This design was run with modified .lib files in place of the original ASAP7 PDK's. Gate delays, capacitances and power were changed (see the excerpt below), so these are not the results of the original ASAP7. The PDK's .lef, .gds and wire RC files are unchanged.

[src/rtl/rc4_pkg.sv]
// Shared RC4 definitions: S-box size, per-index loop length and the
// key-schedule FSM state encoding used by the KSA and decrypt stages.
package rc4_pkg;

  localparam int S_SIZE      = 256;
  localparam int LOOP_CYCLES = 8;

  typedef logic [3:0] state_t;

  localparam state_t ST_IDLE       = 4'd0;
  localparam state_t ST_INIT       = 4'd1;
  localparam state_t ST_RD_SI_ADDR = 4'd2;
  localparam state_t ST_RD_SI_CAP  = 4'd3;
  localparam state_t ST_CALC_J     = 4'd4;
  localparam state_t ST_RD_SJ_ADDR = 4'd5;
  localparam state_t ST_RD_SJ_CAP  = 4'd6;
  localparam state_t ST_WR_SI      = 4'd7;
  localparam state_t ST_WR_SJ      = 4'd8;
  localparam state_t ST_NEXT_I     = 4'd9;
  localparam state_t ST_DONE       = 4'd10;

  // Cycles from the first INIT cycle to the DONE cycle.
  function automatic int ksa_run_cycles();
    return S_SIZE * (1 + LOOP_CYCLES);
  endfunction

endpackage

[src/rtl/rc4_key_byte_sel.sv]
// Selects one byte of the secret key by index; byte 0 is the most
// significant byte of the key bus.
module rc4_key_byte_sel #(
  parameter int KEY_LENGTH = 3,
  parameter int IDX_W      = 2
) (
  input  logic [8*KEY_LENGTH-1:0] key_i,
  input  logic [IDX_W-1:0]        idx_i,
  output logic [7:0]              byte_o
);

  always_comb begin
    byte_o = '0;
    for (int k = 0; k < KEY_LENGTH; k++) begin
      if (idx_i == IDX_W'(k)) byte_o = key_i[8*(KEY_LENGTH-1-k) +: 8];
    end
  end

endmodule

[src/rtl/rc4_ksa_fsm.sv]
// RC4 key-scheduling FSM: initialises the S RAM to the identity permutation,
// then permutes it with the secret key using a single-port registered-read RAM.
module rc4_ksa_fsm
  import rc4_pkg::*;
#(
  parameter int KEY_LENGTH = 3
) (
  input  logic                    clock,
  input  logic                    i_reset,
  input  logic                    start,
  input  logic [8*KEY_LENGTH-1:0] secret_key,
  input  logic [7:0]              s_q,
  output logic [7:0]              address,
  output logic [7:0]              data,
  output logic                    s_wren,
  output logic                    busy,
  output logic                    finish
);

  localparam int         KIDX_W = (KEY_LENGTH > 1) ? $clog2(KEY_LENGTH) : 1;
  localparam logic [7:0] LAST_I = 8'(S_SIZE - 1);
  localparam logic [KIDX_W-1:0] LAST_KIDX = KIDX_W'(KEY_LENGTH - 1);

  state_t            state_q, state_d;
  logic [7:0]        i_q, i_d;
  logic [7:0]        j_q, j_d;
  logic [7:0]        si_q, si_d;
  logic [7:0]        sj_q, sj_d;
  logic [KIDX_W-1:0] kidx_q, kidx_d;
  logic [7:0]        key_byte;

  rc4_key_byte_sel #(
    .KEY_LENGTH (KEY_LENGTH),
    .IDX_W      (KIDX_W)
  ) u_key_sel (
    .key_i  (secret_key),
    .idx_i  (kidx_q),
    .byte_o (key_byte)
  );

  always_comb begin
    state_d = state_q;
    i_d     = i_q;
    j_d     = j_q;
    si_d    = si_q;
    sj_d    = sj_q;
    kidx_d  = kidx_q;
    case (state_q)
      ST_IDLE: begin
        if (start) begin
          i_d     = '0;
          j_d     = '0;
          kidx_d  = '0;
          state_d = ST_INIT;
        end
      end
      ST_INIT: begin
        i_d = i_q + 8'd1;
        if (i_q == LAST_I) state_d = ST_RD_SI_ADDR;
      end
      ST_RD_SI_ADDR: state_d = ST_RD_SI_CAP;
      ST_RD_SI_CAP: begin
        si_d    = s_q;
        state_d = ST_CALC_J;
      end
      ST_CALC_J: begin
        j_d     = j_q + si_q + key_byte;
        state_d = ST_RD_SJ_ADDR;
      end
      ST_RD_SJ_ADDR: state_d = ST_RD_SJ_CAP;
      ST_RD_SJ_CAP: begin
        sj_d    = s_q;
        state_d = ST_WR_SI;
      end
      ST_WR_SI: state_d = ST_WR_SJ;
      ST_WR_SJ: state_d = ST_NEXT_I;
      ST_NEXT_I: begin
        i_d    = i_q + 8'd1;
        kidx_d = (kidx_q == LAST_KIDX) ? '0 : kidx_q + 1'b1;
        state_d = (i_q == LAST_I) ? ST_DONE : ST_RD_SI_ADDR;
      end
      ST_DONE: state_d = ST_IDLE;
      default: state_d = ST_IDLE;
    endcase
  end

  // Both writes of a swap use values captured before either write, so an
  // i == j swap rewrites the same original byte twice.
  always_comb begin
    address = '0;
    data    = '0;
    s_wren  = 1'b0;
    case (state_q)
      ST_INIT: begin
        address = i_q;
        data    = i_q;
        s_wren  = 1'b1;
      end
      ST_RD_SI_ADDR, ST_RD_SI_CAP: address = i_q;
      ST_RD_SJ_ADDR, ST_RD_SJ_CAP: address = j_q;
      ST_WR_SI: begin
        address = i_q;
        data    = sj_q;
        s_wren  = 1'b1;
      end
      ST_WR_SJ: begin
        address = j_q;
        data    = si_q;
        s_wren  = 1'b1;
      end
      default: ;
    endcase
  end

  assign busy   = (state_q != ST_IDLE);
  assign finish = (state_q == ST_DONE);

  always_ff @(posedge clock) begin
    if (i_reset) begin
      state_q <= ST_IDLE;
      i_q     <= '0;
      j_q     <= '0;
      si_q    <= '0;
      sj_q    <= '0;
      kidx_q  <= '0;
    end else begin
      state_q <= state_d;
      i_q     <= i_d;
      j_q     <= j_d;
      si_q    <= si_d;
      sj_q    <= sj_d;
      kidx_q  <= kidx_d;
    end
  end

endmodule
[config.mk]
export PLATFORM = asap7
export DESIGN_NAME = rc4_ksa_fsm
export DESIGN_NICKNAME = d
export VERILOG_FILES = /design/src/rtl/rc4_pkg.sv /design/src/rtl/rc4_key_byte_sel.sv /design/src/rtl/rc4_ksa_fsm.sv
export SDC_FILE = /design/constraint.sdc
export NUM_CORES = 1
export LEC_CHECK = 0
export ABC_CLOCK_PERIOD_IN_PS = 950
export BUFFER_PORTS_ARGS = -buffer_cell BUFx2_ASAP7_75t_R
export CAP_MARGIN = 10
export CORE_MARGIN = 1.2
export CORE_UTILIZATION = 58
export CORNER = TC
export CTS_BUF_LIST = BUFx4_ASAP7_75t_R BUFx8_ASAP7_75t_R
export DETAILED_ROUTE_END_ITERATION = 10
export PLACE_DENSITY = 0.84
export SLEW_MARGIN = 20
export SYNTH_ARGS = -nofsm -noshare
export SYNTH_HDL_FRONTEND = slang
export SYNTH_SLANG_ARGS = --single-unit
export TC_NLDM_LIB_FILES = /design/modified/asap7sc7p5t_AO_RVT_TT_nldm_211120.lib /design/modified/asap7sc7p5t_INVBUF_RVT_TT_nldm_220122.lib /design/modified/asap7sc7p5t_OA_RVT_TT_nldm_211120.lib /design/modified/asap7sc7p5t_SIMPLE_RVT_TT_nldm_211120.lib /design/modified/asap7sc7p5t_SEQ_RVT_TT_nldm_220123.lib
[constraint.sdc]
# times in ps, capacitances in fF
create_clock -name clock -period 950 [get_ports clock]
set_clock_uncertainty 15 [all_clocks]
set_input_delay 47.5 -clock clock [delete_from_list [all_inputs] [get_ports clock]]
set_output_delay 47.5 -clock clock [all_outputs]
set_load 0.5 [all_outputs]
[asap7_excerpts/config.mk]
# From asap7/config.mk (excerpt)
# The design's config.mk overrides what is set with ?=.
export DONT_USE_CELLS          = *x1p*_ASAP7* *xp*_ASAP7*
export DONT_USE_CELLS          += SDF* ICG*
export IO_PLACER_H             ?= M4
export IO_PLACER_V             ?= M5
export MIN_ROUTING_LAYER       ?= M2
export MIN_CLK_ROUTING_LAYER   ?= M4
export MAX_ROUTING_LAYER       ?= M7
[asap7_excerpts/tech.lef]
# From asap7/lef/asap7_tech_1x_201209.lef (excerpt)
LAYER M1
  TYPE ROUTING ;
  DIRECTION VERTICAL ;
  PITCH 0.036 ;
  WIDTH 0.018 ;
END M1
LAYER M2
  TYPE ROUTING ;
  DIRECTION HORIZONTAL ;
  WIDTH 0.018 ;
  PITCH 0.045 0.036 ;
END M2
LAYER M3
  TYPE ROUTING ;
  DIRECTION VERTICAL ;
  PITCH 0.036 ;
  WIDTH 0.018 ;
END M3
LAYER M4
  TYPE ROUTING ;
  DIRECTION HORIZONTAL ;
  PITCH 0.048 ;
  WIDTH 0.024 ;
END M4
LAYER M5
  TYPE ROUTING ;
  DIRECTION VERTICAL ;
  PITCH 0.048 ;
  WIDTH 0.024 ;
END M5
LAYER M6
  TYPE ROUTING ;
  DIRECTION HORIZONTAL ;
  PITCH 0.064 ;
  WIDTH 0.032 ;
END M6
LAYER M7
  TYPE ROUTING ;
  DIRECTION VERTICAL ;
  PITCH 0.064 ;
  WIDTH 0.032 ;
  TYPE ROUTING ;
  DIRECTION VERTICAL ;
END M7
# From asap7/lef/asap7sc7p5t_28_R_1x_220121a.lef (excerpt)
SITE asap7sc7p5t
  CLASS CORE ;
  SIZE 0.054 BY 0.270 ;
END asap7sc7p5t
[asap7_excerpts/setRC.tcl]
# From asap7/setRC.tcl (excerpt)
# Resistance in kohm and capacitance in fF, per um of wire. Final timing uses extracted values instead.
set_layer_rc -layer M2 -resistance 4.62311E-02 -capacitance 1.84542E-01
set_layer_rc -layer M3 -resistance 3.63251E-02 -capacitance 1.53955E-01
set_layer_rc -layer M4 -resistance 2.03083E-02 -capacitance 1.89434E-01
set_layer_rc -layer M5 -resistance 1.93005E-02 -capacitance 1.71593E-01
set_layer_rc -layer M6 -resistance 1.18619E-02 -capacitance 1.76146E-01
set_layer_rc -layer M7 -resistance 1.25311E-02 -capacitance 1.47030E-01
set_wire_rc -signal -resistance 3.23151E-02 -capacitance 1.73323E-01
set_wire_rc -clock -resistance 5.13971E-02 -capacitance 1.44549E-01
[asap7_excerpts/modified/cells.lib]
/* modified .lib: these are not the original PDK's values */
/* An excerpt, not the whole library; the values are the modified ones that the flow read. Cells:
   for some kinds of gate, the type with the most instances after synthesis. Some cells of the worst
   setup path after layout are included. Delay tables are given for some arcs of that path, cut to
   the rows and columns near its slews and loads. Where several tables fit an arc's edges, the
   slowest sets its delay; tables that set no delay on this path are left out. Further tables are
   examples, with their first few index points only. All files have the units and conditions of the
   first. Everything else is left out. */
/* /design/modified/asap7sc7p5t_AO_RVT_TT_nldm_211120.lib (modified) */
library (asap7sc7p5t_AO_RVT_TT_nldm_211120) {
  delay_model : table_lookup;
  capacitive_load_unit (1,ff);
  leakage_power_unit : "1pW";
  time_unit : "1ps";
  voltage_unit : "1V";
  input_threshold_pct_fall : 50;
  input_threshold_pct_rise : 50;
  nom_voltage : 0.7;
  output_threshold_pct_fall : 50;
  output_threshold_pct_rise : 50;
  slew_lower_threshold_pct_fall : 10;
  slew_lower_threshold_pct_rise : 10;
  slew_upper_threshold_pct_fall : 90;
  slew_upper_threshold_pct_rise : 90;
  lu_table_template (delay_template_7x7_x1) {
    variable_1 : input_net_transition;
    variable_2 : total_output_net_capacitance;
  }
  cell (AO21x1_ASAP7_75t_R) {
    area : 0.08748;
    leakage_power () {
      value : 99.4931;
    }
    pin (Y) {
      direction : output;
      function : "(A1 * A2) + (B)";
    }
    pin (A1) {
      direction : input;
      capacitance : 0.66723;
    }
    pin (A2) {
      direction : input;
      capacitance : 0.684024;
    }
    pin (B) {
      direction : input;
      capacitance : 0.684884;
    }
  }
  cell (AO22x1_ASAP7_75t_R) {
    area : 0.13122;
    pin (Y) {
      direction : output;
      function : "(A1 * A2) + (B1 * B2)";
      timing () {
        related_pin : "B1";
        timing_sense : positive_unate;
        timing_type : combinational;
        when : "(!A1 * A2 * B2)";
        cell_fall (delay_template_7x7_x1) {
          index_1 ("10, 20, 40");
          index_2 ("0.72, 1.44, 2.88");
          values ( \
            "33.972, 38.2734, 45.5321", \
            "38.2873, 42.5926, 49.7986", \
            "46.3044, 50.6189, 57.8881" \
          );
        }
      }
    }
    pin (A1) {
      direction : input;
      capacitance : 0.447943;
    }
    pin (A2) {
      direction : input;
      capacitance : 0.490291;
    }
    pin (B1) {
      direction : input;
      capacitance : 0.476318;
    }
    pin (B2) {
      direction : input;
      capacitance : 0.50813;
    }
  }
}
/* /design/modified/asap7sc7p5t_INVBUF_RVT_TT_nldm_220122.lib (modified) */
library (asap7sc7p5t_INVBUF_RVT_TT_nldm_211120) {
  lu_table_template (delay_template_7x7_x1) {
    variable_1 : input_net_transition;
    variable_2 : total_output_net_capacitance;
  }
  cell (BUFx2_ASAP7_75t_R) {
    area : 0.0729;
    leakage_power () {
      value : 68.213;
    }
    pin (Y) {
      direction : output;
      function : "A";
      timing () {
        related_pin : "A";
        timing_sense : positive_unate;
        timing_type : combinational;
        cell_rise (delay_template_7x7_x1) {
          index_1 ("5, 10");
          index_2 ("1.44, 2.88");
          values ( \
            "21.2525, 25.4134", \
            "23.4834, 27.5569" \
          );
        }
      }
    }
    pin (A) {
      direction : input;
      capacitance : 0.614421;
    }
  }
  cell (INVx1_ASAP7_75t_R) {
    area : 0.04374;
    leakage_power () {
      value : 22.5099;
    }
    pin (Y) {
      direction : output;
      function : "!A";
      timing () {
        related_pin : "A";
        timing_sense : negative_unate;
        timing_type : combinational;
        cell_fall (delay_template_7x7_x1) {
          index_1 ("40, 80, 160, 320");
          index_2 ("5.76, 11.52");
          values ( \
            "42.7598, 65.4591", \
            "57.5138, 83.0042", \
            "77.7485, 112.398", \
            "104.101, 152.107" \
          );
        }
      }
    }
    pin (A) {
      direction : input;
      capacitance : 0.706718;
    }
  }
}
/* /design/modified/asap7sc7p5t_OA_RVT_TT_nldm_211120.lib (modified) */
library (asap7sc7p5t_OA_RVT_TT_nldm_211120) {
  lu_table_template (delay_template_7x7_x1) {
    variable_1 : input_net_transition;
    variable_2 : total_output_net_capacitance;
  }
  power_lut_template (power_template_7x7_x1) {
    variable_1 : input_transition_time;
    variable_2 : total_output_net_capacitance;
  }
  cell (OA211x2_ASAP7_75t_R) {
    area : 0.11664;
    leakage_power () {
      value : 69.7162;
    }
    pin (Y) {
      direction : output;
      function : "(A1 * B * C) + (A2 * B * C)";
      timing () {
        related_pin : "A1";
        timing_sense : positive_unate;
        timing_type : combinational;
        cell_rise (delay_template_7x7_x1) {
          index_1 ("5, 10, 20");
          index_2 ("1.44, 2.88, 5.76");
          values ( \
            "25.5282, 29.5909, 36.374", \
            "26.8955, 30.9633, 37.7383", \
            "29.8989, 33.952, 40.707" \
          );
        }
      }
      internal_power () {
        related_pin : "C";
        when : "(!A1 * A2 * B)";
        rise_power (power_template_7x7_x1) {
          index_1 ("5, 10");
          index_2 ("1.44, 2.88");
          values ( \
            "0.244484, 0.252515", \
            "0.241924, 0.250135" \
          );
        }
      }
    }
    pin (A1) {
      direction : input;
      capacitance : 0.580829;
    }
    pin (A2) {
      direction : input;
      capacitance : 0.615121;
    }
    pin (B) {
      direction : input;
      capacitance : 0.468636;
    }
    pin (C) {
      direction : input;
      capacitance : 0.4813;
    }
  }
}
/* /design/modified/asap7sc7p5t_SIMPLE_RVT_TT_nldm_211120.lib (modified) */
library (asap7sc7p5t_SIMPLE_RVT_TT_nldm_211120) {
  lu_table_template (delay_template_7x7_x1) {
    variable_1 : input_net_transition;
    variable_2 : total_output_net_capacitance;
  }
  power_lut_template (power_template_7x7_x1) {
    variable_1 : input_transition_time;
    variable_2 : total_output_net_capacitance;
  }
  cell (AND2x2_ASAP7_75t_R) {
    area : 0.08748;
    leakage_power () {
      value : 74.893;
    }
    pin (Y) {
      direction : output;
      function : "(A * B)";
    }
    pin (A) {
      direction : input;
      capacitance : 0.550992;
    }
    pin (B) {
      direction : input;
      capacitance : 0.600007;
    }
  }
  cell (AND3x1_ASAP7_75t_R) {
    area : 0.08748;
    pin (Y) {
      direction : output;
      function : "(A * B * C)";
      timing () {
        related_pin : "C";
        timing_sense : positive_unate;
        timing_type : combinational;
        cell_rise (delay_template_7x7_x1) {
          index_1 ("10, 20");
          index_2 ("0.72, 1.44");
          values ( \
            "25.4986, 29.428", \
            "27.3376, 31.2567" \
          );
        }
      }
    }
    pin (A) {
      direction : input;
      capacitance : 0.672321;
    }
    pin (B) {
      direction : input;
      capacitance : 0.630437;
    }
    pin (C) {
      direction : input;
      capacitance : 0.629611;
    }
  }
  cell (FAx1_ASAP7_75t_R) {
    area : 0.20412;
    leakage_power () {
      value : 97.6069;
    }
    pin (CON) {
      direction : output;
      function : "(!A * !B) + (!A * !CI) + (!B * !CI)";
      timing () {
        related_pin : "CI";
        timing_sense : negative_unate;
        timing_type : combinational;
        when : "(A * !B)";
        cell_fall (delay_template_7x7_x1) {
          index_1 ("40, 80");
          index_2 ("1.44, 2.88, 5.76");
          values ( \
            "38.2858, 49.2313, 70.84", \
            "49.9854, 64.5691, 88.4705" \
          );
        }
      }
    }
    pin (SN) {
      direction : output;
      function : "(A * B * !CI) + (A * !B * CI) + (!A * B * CI) + (!A * !B * !CI)";
    }
    pin (A) {
      direction : input;
      capacitance : 2.15581;
    }
    pin (B) {
      direction : input;
      capacitance : 2.35612;
    }
    pin (CI) {
      direction : input;
      capacitance : 1.76346;
    }
  }
  cell (NAND2x1_ASAP7_75t_R) {
    area : 0.08748;
    leakage_power () {
      value : 53.8289;
    }
    pin (Y) {
      direction : output;
      function : "(!A) + (!B)";
      timing () {
        related_pin : "A";
        timing_sense : negative_unate;
        timing_type : combinational;
        cell_rise (delay_template_7x7_x1) {
          index_1 ("5, 10, 20");
          index_2 ("0.72, 1.44, 2.88");
          values ( \
            "13.0751, 16.81, 24.0947", \
            "15.2365, 19.094, 26.3544", \
            "19.8459, 23.6307, 30.981" \
          );
        }
      }
      internal_power () {
        related_pin : "B";
        rise_power (power_template_7x7_x1) {
          index_1 ("5, 10");
          index_2 ("0.72, 1.44, 2.88");
          values ( \
            "0.170628, 0.177415, 0.182912", \
            "0.163915, 0.169233, 0.175384" \
          );
        }
      }
    }
    pin (A) {
      direction : input;
      capacitance : 1.27734;
    }
    pin (B) {
      direction : input;
      capacitance : 1.27753;
    }
  }
  cell (NOR2x1_ASAP7_75t_R) {
    area : 0.08748;
    leakage_power () {
      value : 47.5964;
    }
    pin (Y) {
      direction : output;
      function : "(!A * !B)";
      timing () {
        related_pin : "A";
        timing_sense : negative_unate;
        timing_type : combinational;
        cell_rise (delay_template_7x7_x1) {
          index_1 ("5, 10");
          index_2 ("0.72, 1.44, 2.88");
          values ( \
            "12.155, 15.8294, 23.068", \
            "14.1242, 17.8276, 25.1039" \
          );
        }
      }
    }
    pin (A) {
      direction : input;
      capacitance : 1.28174;
    }
    pin (B) {
      direction : input;
      capacitance : 1.30199;
    }
  }
  cell (OR3x1_ASAP7_75t_R) {
    area : 0.08748;
    leakage_power () {
      value : 46.4297;
    }
    pin (Y) {
      direction : output;
      function : "(A) + (B) + (C)";
      timing () {
        related_pin : "A";
        timing_sense : positive_unate;
        timing_type : combinational;
        cell_rise (delay_template_7x7_x1) {
          index_1 ("5, 10");
          index_2 ("0.72, 1.44, 2.88");
          values ( \
            "20.0901, 24.7111, 33.4929", \
            "22.6204, 27.2327, 36.0283" \
          );
        }
      }
    }
    pin (A) {
      direction : input;
      capacitance : 0.692066;
    }
    pin (B) {
      direction : input;
      capacitance : 0.647083;
    }
    pin (C) {
      direction : input;
      capacitance : 0.647417;
    }
  }
  cell (XNOR2x2_ASAP7_75t_R) {
    area : 0.16038;
    leakage_power () {
      value : 149.018;
    }
    pin (Y) {
      direction : output;
      function : "(A * B) + (!A * !B)";
    }
    pin (A) {
      direction : input;
      capacitance : 0.914296;
    }
    pin (B) {
      direction : input;
      capacitance : 0.883927;
    }
  }
  cell (XOR2x2_ASAP7_75t_R) {
    area : 0.16038;
    pin (Y) {
      direction : output;
      function : "(A * !B) + (!A * B)";
      timing () {
        related_pin : "A";
        timing_sense : negative_unate;
        timing_type : combinational;
        when : "B";
        cell_rise (delay_template_7x7_x1) {
          index_1 ("5, 10, 20");
          index_2 ("1.44, 2.88");
          values ( \
            "36.348, 40.6553", \
            "38.1919, 42.4914", \
            "41.8711, 46.1248" \
          );
        }
      }
    }
    pin (A) {
      direction : input;
      capacitance : 0.865587;
    }
    pin (B) {
      direction : input;
      capacitance : 0.913709;
    }
  }
}
/* /design/modified/asap7sc7p5t_SEQ_RVT_TT_nldm_220123.lib (modified) */
library (asap7sc7p5t_SEQ_RVT_TT_nldm_220123) {
  lu_table_template (delay_template_7x7) {
    variable_1 : input_net_transition;
    variable_2 : total_output_net_capacitance;
  }
  power_lut_template (passive_power_template_7x1) {
    variable_1 : input_transition_time;
  }
  cell (DFFHQNx1_ASAP7_75t_R) {
    area : 0.2916;
    leakage_power () {
      value : 195.276;
    }
    pin (QN) {
      direction : output;
      function : "IQN";
      timing () {
        related_pin : "CLK";
        timing_sense : non_unate;
        timing_type : rising_edge;
        cell_rise (delay_template_7x7) {
          index_1 ("20, 40");
          index_2 ("5.76, 11.52");
          values ( \
            "129.469, 168.702", \
            "138.441, 177.696" \
          );
        }
      }
    }
    pin (CLK) {
      direction : input;
      capacitance : 0.607662;
      internal_power () {
        when : "(!D * !QN)";
        fall_power (passive_power_template_7x1) {
          index_1 ("5, 10");
          values ( \
            "0.642697, 0.638854" \
          );
        }
      }
    }
    pin (D) {
      direction : input;
      capacitance : 0.715292;
    }
    ff (IQN,IQNN) {
      clocked_on : "CLK";
      next_state : "!D";
    }
  }
}
(results with the modified .lib)
# Word level (Yosys, flattened, before mapping)
# Cells that the tools add are included.
# Widths: inputs -> output; s select.
[word_totals] regBits=38 word_cells=55 in_bits=35 output_inout_bits=19
[op_classes] n_eq_ne=15 n_addsub=4 n_reduce_logical=14 muxes=16
[ops] cell="$pmux 8 s2" n=3
[ops] cell="$pmux 4 s10" n=1
[ops] cell="$mux 8" n=4
[ops] cell="$pmux 8 s3" n=1
[ops] cell="$add 8x8->8" n=2
[ops] cell="$eq 4x3->1 const B" n=4
[ops] cell="$eq 4x4->1 const B" n=3
[ops] cell="$mux 4" n=3
[ops] cell="$add 8x1->8 const B" n=1
[ops] cell="$eq 4x2->1 const B" n=2
[ops] cell="$eq 8x8->1 const B" n=1
[ops] cell="$reduce_and 2->1" n=4
[ops] cell="$reduce_bool 2->1" n=3
[ops] cell="$reduce_or 3->1" n=2
[ops] cell="$eq 4x1->1 const B" n=1
[ops] cell="$logic_not 4->1" n=1
[ops] cell="$mux 2" n=2
[ops] cell="$ne 2x2->1 const B" n=2
[ops] cell="$pmux 2 s2" n=1
[ops] cell="$reduce_bool 4->1" n=1
[ops] cell="$reduce_or 4->1" n=1
[ops] cell="$add 2x1->2 const B" n=1
[ops] cell="$eq 2x1->1 const B" n=1
[ops] cell="$eq 2x2->1 const B" n=1
[ops] cell="3 further kinds" n=3

# Longest topological paths before layout
[logic_depth] depth_word=6 ltp_mapped=16 mapped_depth_nobuf=15

# Modules after synthesis
# Synthesis repeated with hierarchy kept, for this count alone.
[unflattened] hier_cells=298 area_unflattened_um2=38.389
[modules_own_cells] module="rc4_ksa_fsm" n_inst=1 seq_area_each_um2=11.081 area_per_inst_um2=35.561 cells_each=271
[modules_own_cells] module="rc4_key_byte_sel" n_inst=1 seq_area_each_um2=0.000 area_per_inst_um2=2.829 cells_each=27

# Worst setup path before layout
# Ideal clock, no wire load.
[synth_path] kind="flip-flop to flip-flop" start="register kidx_q[0]" end="register j_q[7]" stages_incl_launch_ff=15 setup_slack_ps=210.9 arrival_time_ps=689.7 required_time_ps=900.5 cell_sequence="DFFHQNx1 > BUFx2 > AND2x2 > AO21x1 > AO22x1 > FAx1 > INVx1 > FAx1 > MAJx2 > MAJx2 > MAJx2 > MAJx2 > XOR2x2 > AND3x1 > AO21x1"
[synth_between] elab_chain_len=6
[synth_rtl] element="start: declaration" line_no="rc4_ksa_fsm.sv:29" source="logic [KIDX_W-1:0] kidx_q, kidx_d;"
[synth_rtl] element="start signal: assignment" line_no="rc4_ksa_fsm.sv:132" source="kidx_q <= kidx_d;"
[synth_rtl] element="$logic_not 2->1" line_no="rc4_key_byte_sel.sv:15" source="if (idx_i == IDX_W'(k)) byte_o = key_i[8*(KEY_LENGTH-1-k) +: 8];"
[synth_rtl] element="$mux 8 (2 in series)" line_no="rc4_key_byte_sel.sv:15"
[synth_rtl] element="$mux 8 *" line_no="rc4_key_byte_sel.sv:15"
[synth_rtl] element="$add 8x8->8 *" line_no="rc4_ksa_fsm.sv:67" source="j_d = j_q + si_q + key_byte;"
[synth_rtl] element="$pmux 8 s2 *" line_no="rc4_ksa_fsm.sv:48" source="case (state_q)"
[synth_rtl] element="end signal: assignment" line_no="rc4_ksa_fsm.sv:129" source="j_q <= j_d;"
[synth_rtl] element="end: declaration" line_no="rc4_ksa_fsm.sv:26" source="logic [7:0] j_q, j_d;"
# Every way passes the cells marked *; elsewhere a longest branch is shown, timed or not.
# A chain may end at the register's enable or synchronous reset.

# Final worst setup path
# Same ends and word-level chain as after synthesis.

# Use of the excerpt's cells after synthesis
[synth_cell_usage] lib_cell="DFFHQNx1" n=38 total_area_um2=11.081
[synth_cell_usage] lib_cell="INVx1" n=37 total_area_um2=1.618
[synth_cell_usage] lib_cell="NAND2x1" n=27 total_area_um2=2.362
[synth_cell_usage] lib_cell="OA211x2" n=20 total_area_um2=2.333
[synth_cell_usage] lib_cell="AND2x2" n=16 total_area_um2=1.400
[synth_cell_usage] lib_cell="BUFx2" n=16 total_area_um2=1.166
[synth_cell_usage] lib_cell="XNOR2x2" n=11 total_area_um2=1.764
[synth_cell_usage] lib_cell="AO21x1" n=11 total_area_um2=0.962
[synth_cell_usage] lib_cell="OR3x1" n=10 total_area_um2=0.875
[synth_cell_usage] lib_cell="AND3x1" n=9 total_area_um2=0.787
[synth_cell_usage] lib_cell="FAx1" n=8 total_area_um2=1.633
[synth_cell_usage] lib_cell="AO22x1" n=8 total_area_um2=1.050
[synth_cell_usage] lib_cell="XOR2x2" n=5 total_area_um2=0.802
[synth_cell_usage] lib_cell="NOR2x1" n=5 total_area_um2=0.437
[synth_cell_usage] lib_cell="other types (17)" n=69 total_area_um2=8.879
[synth_cell_usage] lib_cell="all cells" n=290 total_area_um2=37.150

# Slew, load and delay along the final worst setup path
# Loads are pin plus wire capacitance. Wire resistance can move a delay away from a plain table lookup.
[layout_path_start] kind="flip-flop to flip-flop" launch_clock_arrival_ps=74.8
[layout_path_arcs] lib_cell="DFFHQNx1" pins="CLK->QN" edges="rise->rise" wire_delay_in_ps=0.0 input_transition_ps=36.5 fanout=13 load_cap_fF=9.29 arc_delay_ps=160.5 t_out_ps=235.4
[layout_path_arcs] lib_cell="INVx1" pins="A->Y" edges="rise->fall" wire_delay_in_ps=0.6 input_transition_ps=155.8 fanout=8 load_cap_fF=5.97 arc_delay_ps=77.7 t_out_ps=313.6
[layout_path_arcs] lib_cell="AO21x1" pins="A1->Y" edges="fall->fall" wire_delay_in_ps=0.7 input_transition_ps=92.6 fanout=1 load_cap_fF=0.57 arc_delay_ps=49.9 t_out_ps=364.2
[layout_path_arcs] lib_cell="AO22x1" pins="B1->Y" edges="fall->fall" wire_delay_in_ps=0.0 input_transition_ps=14.2 fanout=1 load_cap_fF=1.79 arc_delay_ps=41.8 t_out_ps=406.0
[layout_path_arcs] lib_cell="FAx1" pins="CI->CON" edges="fall->rise" wire_delay_in_ps=0.1 input_transition_ps=27.9 fanout=5 load_cap_fF=4.58 arc_delay_ps=72.7 t_out_ps=478.9
[layout_path_arcs] lib_cell="FAx1" pins="CON->SN" edges="rise->fall" wire_delay_in_ps=0.0 input_transition_ps=128.2 fanout=2 load_cap_fF=2.16 arc_delay_ps=55.1 t_out_ps=533.9
[layout_path_arcs] lib_cell="INVx1" pins="A->Y" edges="fall->rise" wire_delay_in_ps=0.1 input_transition_ps=87.5 fanout=1 load_cap_fF=1.81 arc_delay_ps=38.8 t_out_ps=572.9
[layout_path_arcs] lib_cell="FAx1" pins="CI->CON" edges="rise->fall" wire_delay_in_ps=0.1 input_transition_ps=45.9 fanout=2 load_cap_fF=1.88 arc_delay_ps=43.4 t_out_ps=616.5
[layout_path_arcs] lib_cell="MAJx2" pins="A->Y" edges="fall->fall" wire_delay_in_ps=0.2 input_transition_ps=53.5 fanout=1 load_cap_fF=1.18 arc_delay_ps=50.6 t_out_ps=667.2
[layout_path_arcs] lib_cell="MAJx2" pins="C->Y" edges="fall->fall" wire_delay_in_ps=0.1 input_transition_ps=18.7 fanout=2 load_cap_fF=2.36 arc_delay_ps=43.1 t_out_ps=710.4
[layout_path_arcs] lib_cell="MAJx2" pins="C->Y" edges="fall->fall" wire_delay_in_ps=0.2 input_transition_ps=26.6 fanout=1 load_cap_fF=1.19 arc_delay_ps=42.2 t_out_ps=752.7
[layout_path_arcs] lib_cell="MAJx2" pins="C->Y" edges="fall->fall" wire_delay_in_ps=0.1 input_transition_ps=22.9 fanout=1 load_cap_fF=0.93 arc_delay_ps=40.1 t_out_ps=792.9
[layout_path_arcs] lib_cell="XOR2x2" pins="A->Y" edges="fall->rise" wire_delay_in_ps=0.1 input_transition_ps=14.4 fanout=2 load_cap_fF=1.95 arc_delay_ps=41.3 t_out_ps=834.3
[layout_path_arcs] lib_cell="AND3x1" pins="C->Y" edges="rise->rise" wire_delay_in_ps=0.1 input_transition_ps=16.8 fanout=1 load_cap_fF=0.77 arc_delay_ps=27.0 t_out_ps=861.3
[layout_path_arcs] lib_cell="AO21x1" pins="B->Y" edges="rise->rise" wire_delay_in_ps=0.1 input_transition_ps=14.9 fanout=1 load_cap_fF=0.85 arc_delay_ps=22.7 t_out_ps=884.1
[layout_path_end] arrival_time_ps=884.2 required_time_ps=991.2 setup_slack_ps=107.0

(results with the modified .lib)
==> flow_metrics.py <==
metrics = {
    "placed_design": {
        "placed_area_um2": 41.5,
        "port_buffers": 53,
        "dp_hpwl_um": 590,
        "place.gp.congestion": 0.551,
    },
    "route": {
        "first_pass_iters": 4,
        "first_iter_violations": 61,
        "routed_wl_um": 752,
        "antenna_left": 0,
        "wl_m4_um": 61,
        "wl_m2_um": 260,
        "route.detailed.drc": 0,
        "vias": 2889,
        "wl_per_cell_um": 1.83,
        "via_per_inst": 7.03,
        "routed-wl-m3_um": 383,
    },
    "critical_path": {
        "r2r_slack_ps": 107,
        "path_delay_family": "adder cells",
        "cp_max_fo": 13,
        "path_cells": "INVx1 > AO21x1 > AO22x1 > FAx1 > INVx1 > FAx1 > MAJx2 > MAJx2 > MAJx2 > MAJx2 > XOR2x2 > AND3x1 > AO21x1",
        "crit_path_top_delay_cell": "DFFHQNx1",
        "arrival_ps": 884,
        "path_class": "reg2reg",
        "path_common_cell": "MAJx2",
        "slowest_delay_ps": 161,
        "worstPathRequired_ps": 991,
        "r2r_cells": 13,
        "path_depth": 13,
        "cp-end-kind": "flop",
        "critPathBufInv": 2,
        "start_kind": "flop",
    },
    "run_status": {
        "status": "complete, no violations",
    },
    "floorplanning": {
        "rows": 29,
        "fp.dieW_um": 10.4,
        "core-area_um2": 62.2,
        "initial_core_util_pct": 59.8,
        "ios": 54,
        "die_area_um2": 108,
        "chipHeight_um": 10.4,
    },
    "power": {
        "ir_worst_vdd_mv": 0.931,
        "p_int_uw": 83.1,
        "p_sw_uw": 37.4,
        "powerDensity_nw_per_um2": 2760,
        "combinationalPowerShare_pct": 23.5,
        "seqPwrFrac_pct": 46.8,
        "p_leak_nw": 22.9,
        "clockPowerShare_pct": 29.7,
        "netSwitchingFraction_pct": 31.0,
        "finalPower_uw": 121,
    },
    "clock_network": {
        "postCtsSetupBuffers": 0,
        "cts_tree": "done",
        "cts_sinks": 38,
        "htree_levels": 2,
        "clk_latency_ps": 76,
        "cts_root_buf": "BUFx4",
        "cts.clk_slew.worst_paths_ps": 39,
        "clock_path_buffers": 2,
        "cts_buffers": 5,
    },
    "global_routing": {
        "grt_usage_pct": 8.42,
        "overflow": 0,
        "grt_max_degree": 27,
        "grt_pass1_vias": 2683,
        "grt_pass1_wl_mm": 1.20,
    },
    "sta": {
        "hold_viol_final": 0,
        "fin_hold_ws_ps": 6.84,
        "tightest_slew_ps": 250,
        "maxSlewHeadroom_pct": 21.9,
        "tns_ps": 0,
        "setup_viol": 0,
        "report.final.slew_viol_count": 0,
        "fmax_mhz": 1190,
        "period_minus_slack_ps": 843,
        "rsz0062_at_grt": "false",
        "finalCritPeriodShare_pct": 88.7,
    },
    "logic_synthesis": {
        "ys_warn_count": 1,
        "synth-main-ff-cell": "DFFHQNx1",
        "ys_types": 31,
        "synthArstFlopShare_pct": 0,
        "synth_area_per_cell_um2": 0.128,
        "seq_area_frac_synth_pct": 29.8,
        "syn_nets": 333,
        "synth_area_um2": 37.2,
        "synth-seq-cells": 38,
        "synthCells": 290,
    },
    "flow_run": {
        "cap_violations": 0,
    },
    "finish": {
        "layout-drive-gt1-share_pct": 47.6,
        "area_delta_synth_final_pct": 17.5,
        "layout.nets": 395,
        "antennaDiodeCount": 0,
        "fin_area_um2": 43.6,
    },
    "min_path": {
        "min_path_cells": 4,
        "holdCritPathClass": "in2reg",
    },
}
-- timing repair --
action / CTS / global route
gates resized for setup: 0 / 0
hold buffers: 19 / 0
endpoints found under the hold margin: 18 / 0
-- cells in the final DEF (no fill, tap or decap), types with 4 or more instances in the layout --
master,count
AND3x1,9
AND2x2,16
OR3x1,10
OAI21x1,4
BUFx4,5
NOR2x1,5
DFFHQNx1,38
XOR2x2,5
OA21x2,6
FAx1,8
OA211x2,20
OA222x2,8
OAI22x1,15
MAJx2,6
AO22x1,8
BUFx2,72
OR2x2,8
XNOR2x2,11
NAND2x1,27
INVx1,37
AO21x1,11
-- power groups by stage --
stage	clock [mW]	sequential, mW	combinational [mW]
finish	0.0358	0.0564	0.0284
detailed placement	0	0.0588	0.0266
global route	0.0371	0.0565	0.0294
CTS	0.0358	0.0564	0.0283
floorplan	0	0.0578	0.0225
global placement	0	0.0588	0.0262
-- cell usage after synthesis (3+ instances only) --
library cell  number  area share (%)
OR3x1             10             2.4
AOI211x1           3             1.4
AO22x1             8             2.8
AO21x1            11             2.6
MAJx2              6             2.1
BUFx3              3            0.71
AND4x1             3            0.82
OA21x2             6             1.6
INVx1             37             4.4
OAI21x1            4             1.3
OR4x1              3            0.82
AND2x2            16             3.8
BUFx2             16             3.1
OR2x2              8             1.9
OA222x2            8             3.8
XOR2x2             5             2.2
DFFHQNx1          38              30
NAND2x1           27             6.4
OAI22x1           15             5.9
AND3x1             9             2.1
FAx1               8             4.4
XNOR2x2           11             4.7
OA211x2           20             6.3
NOR2x1             5             1.2
-- final cells by class --
class	instances	area [um2]
clock buffer	5	0.510
fill	322	18.5
timing repair buffer	75	5.57
inverter	37	1.62
multi-input combinational	195	22.9
sequential	38	11.1
tap	58	1.69
clock inverter	3	0.292
-- worst register-to-register path, delay by kind of cell (launching register included) --
kind,cells,stage delay (ps)
and+or+nand+nor,1,27
buffers and inverters,2,117
DFF,1,161
adders and majority gates,6,348
xor gates and xnor gates,1,41
AOI/OAI and AO/OA,3,115
-- cells by family (layout without fill, tap and decap cells) --
logic type,count (synthesis),after routing,synth area share (%)
simple gates,85,85,20.6
compound gates,80,80,27.5
buf+inv,57,120,8.59
flops,38,38,29.8
xor+xnor,16,16,6.91
fa+ha+maj,14,14,6.51
-- stage by stage --
step	cells	worst slack, ps	utilization (%)
after floorplan	290	211	-
after global placement	382	127	66.3
after detailed placement	384	113	66.7
after CTS	411	109	70.2
after global routing	411	69.4	70.2
final	411	107	70.2
-- state kept, by name, summed over array words and instances (netlist names) --
name,cells
i_q,8
si_q,8
sj_q,8
kidx_q,2
state_q,4
j_q,8
-- per-layer routing --
metal | part of all wire [%] | global-route usage, %
M7 | 0 | 0
M6 | 0 | 0
M5 | 6.1 | 3.43
M4 | 8.1 | 2.35
M3 | 51 | 17.8
M2 | 35 | 17.3
-- final timing paths --
kind	startpoint	to
max	kidx_q[0]	j_q[7]
min	start	i_q[4]
max reg2reg	kidx_q[0]	j_q[7]
min reg2reg	j_q[4]	j_q[4]
No activity file was read; power rests on OpenSTA's default activity.
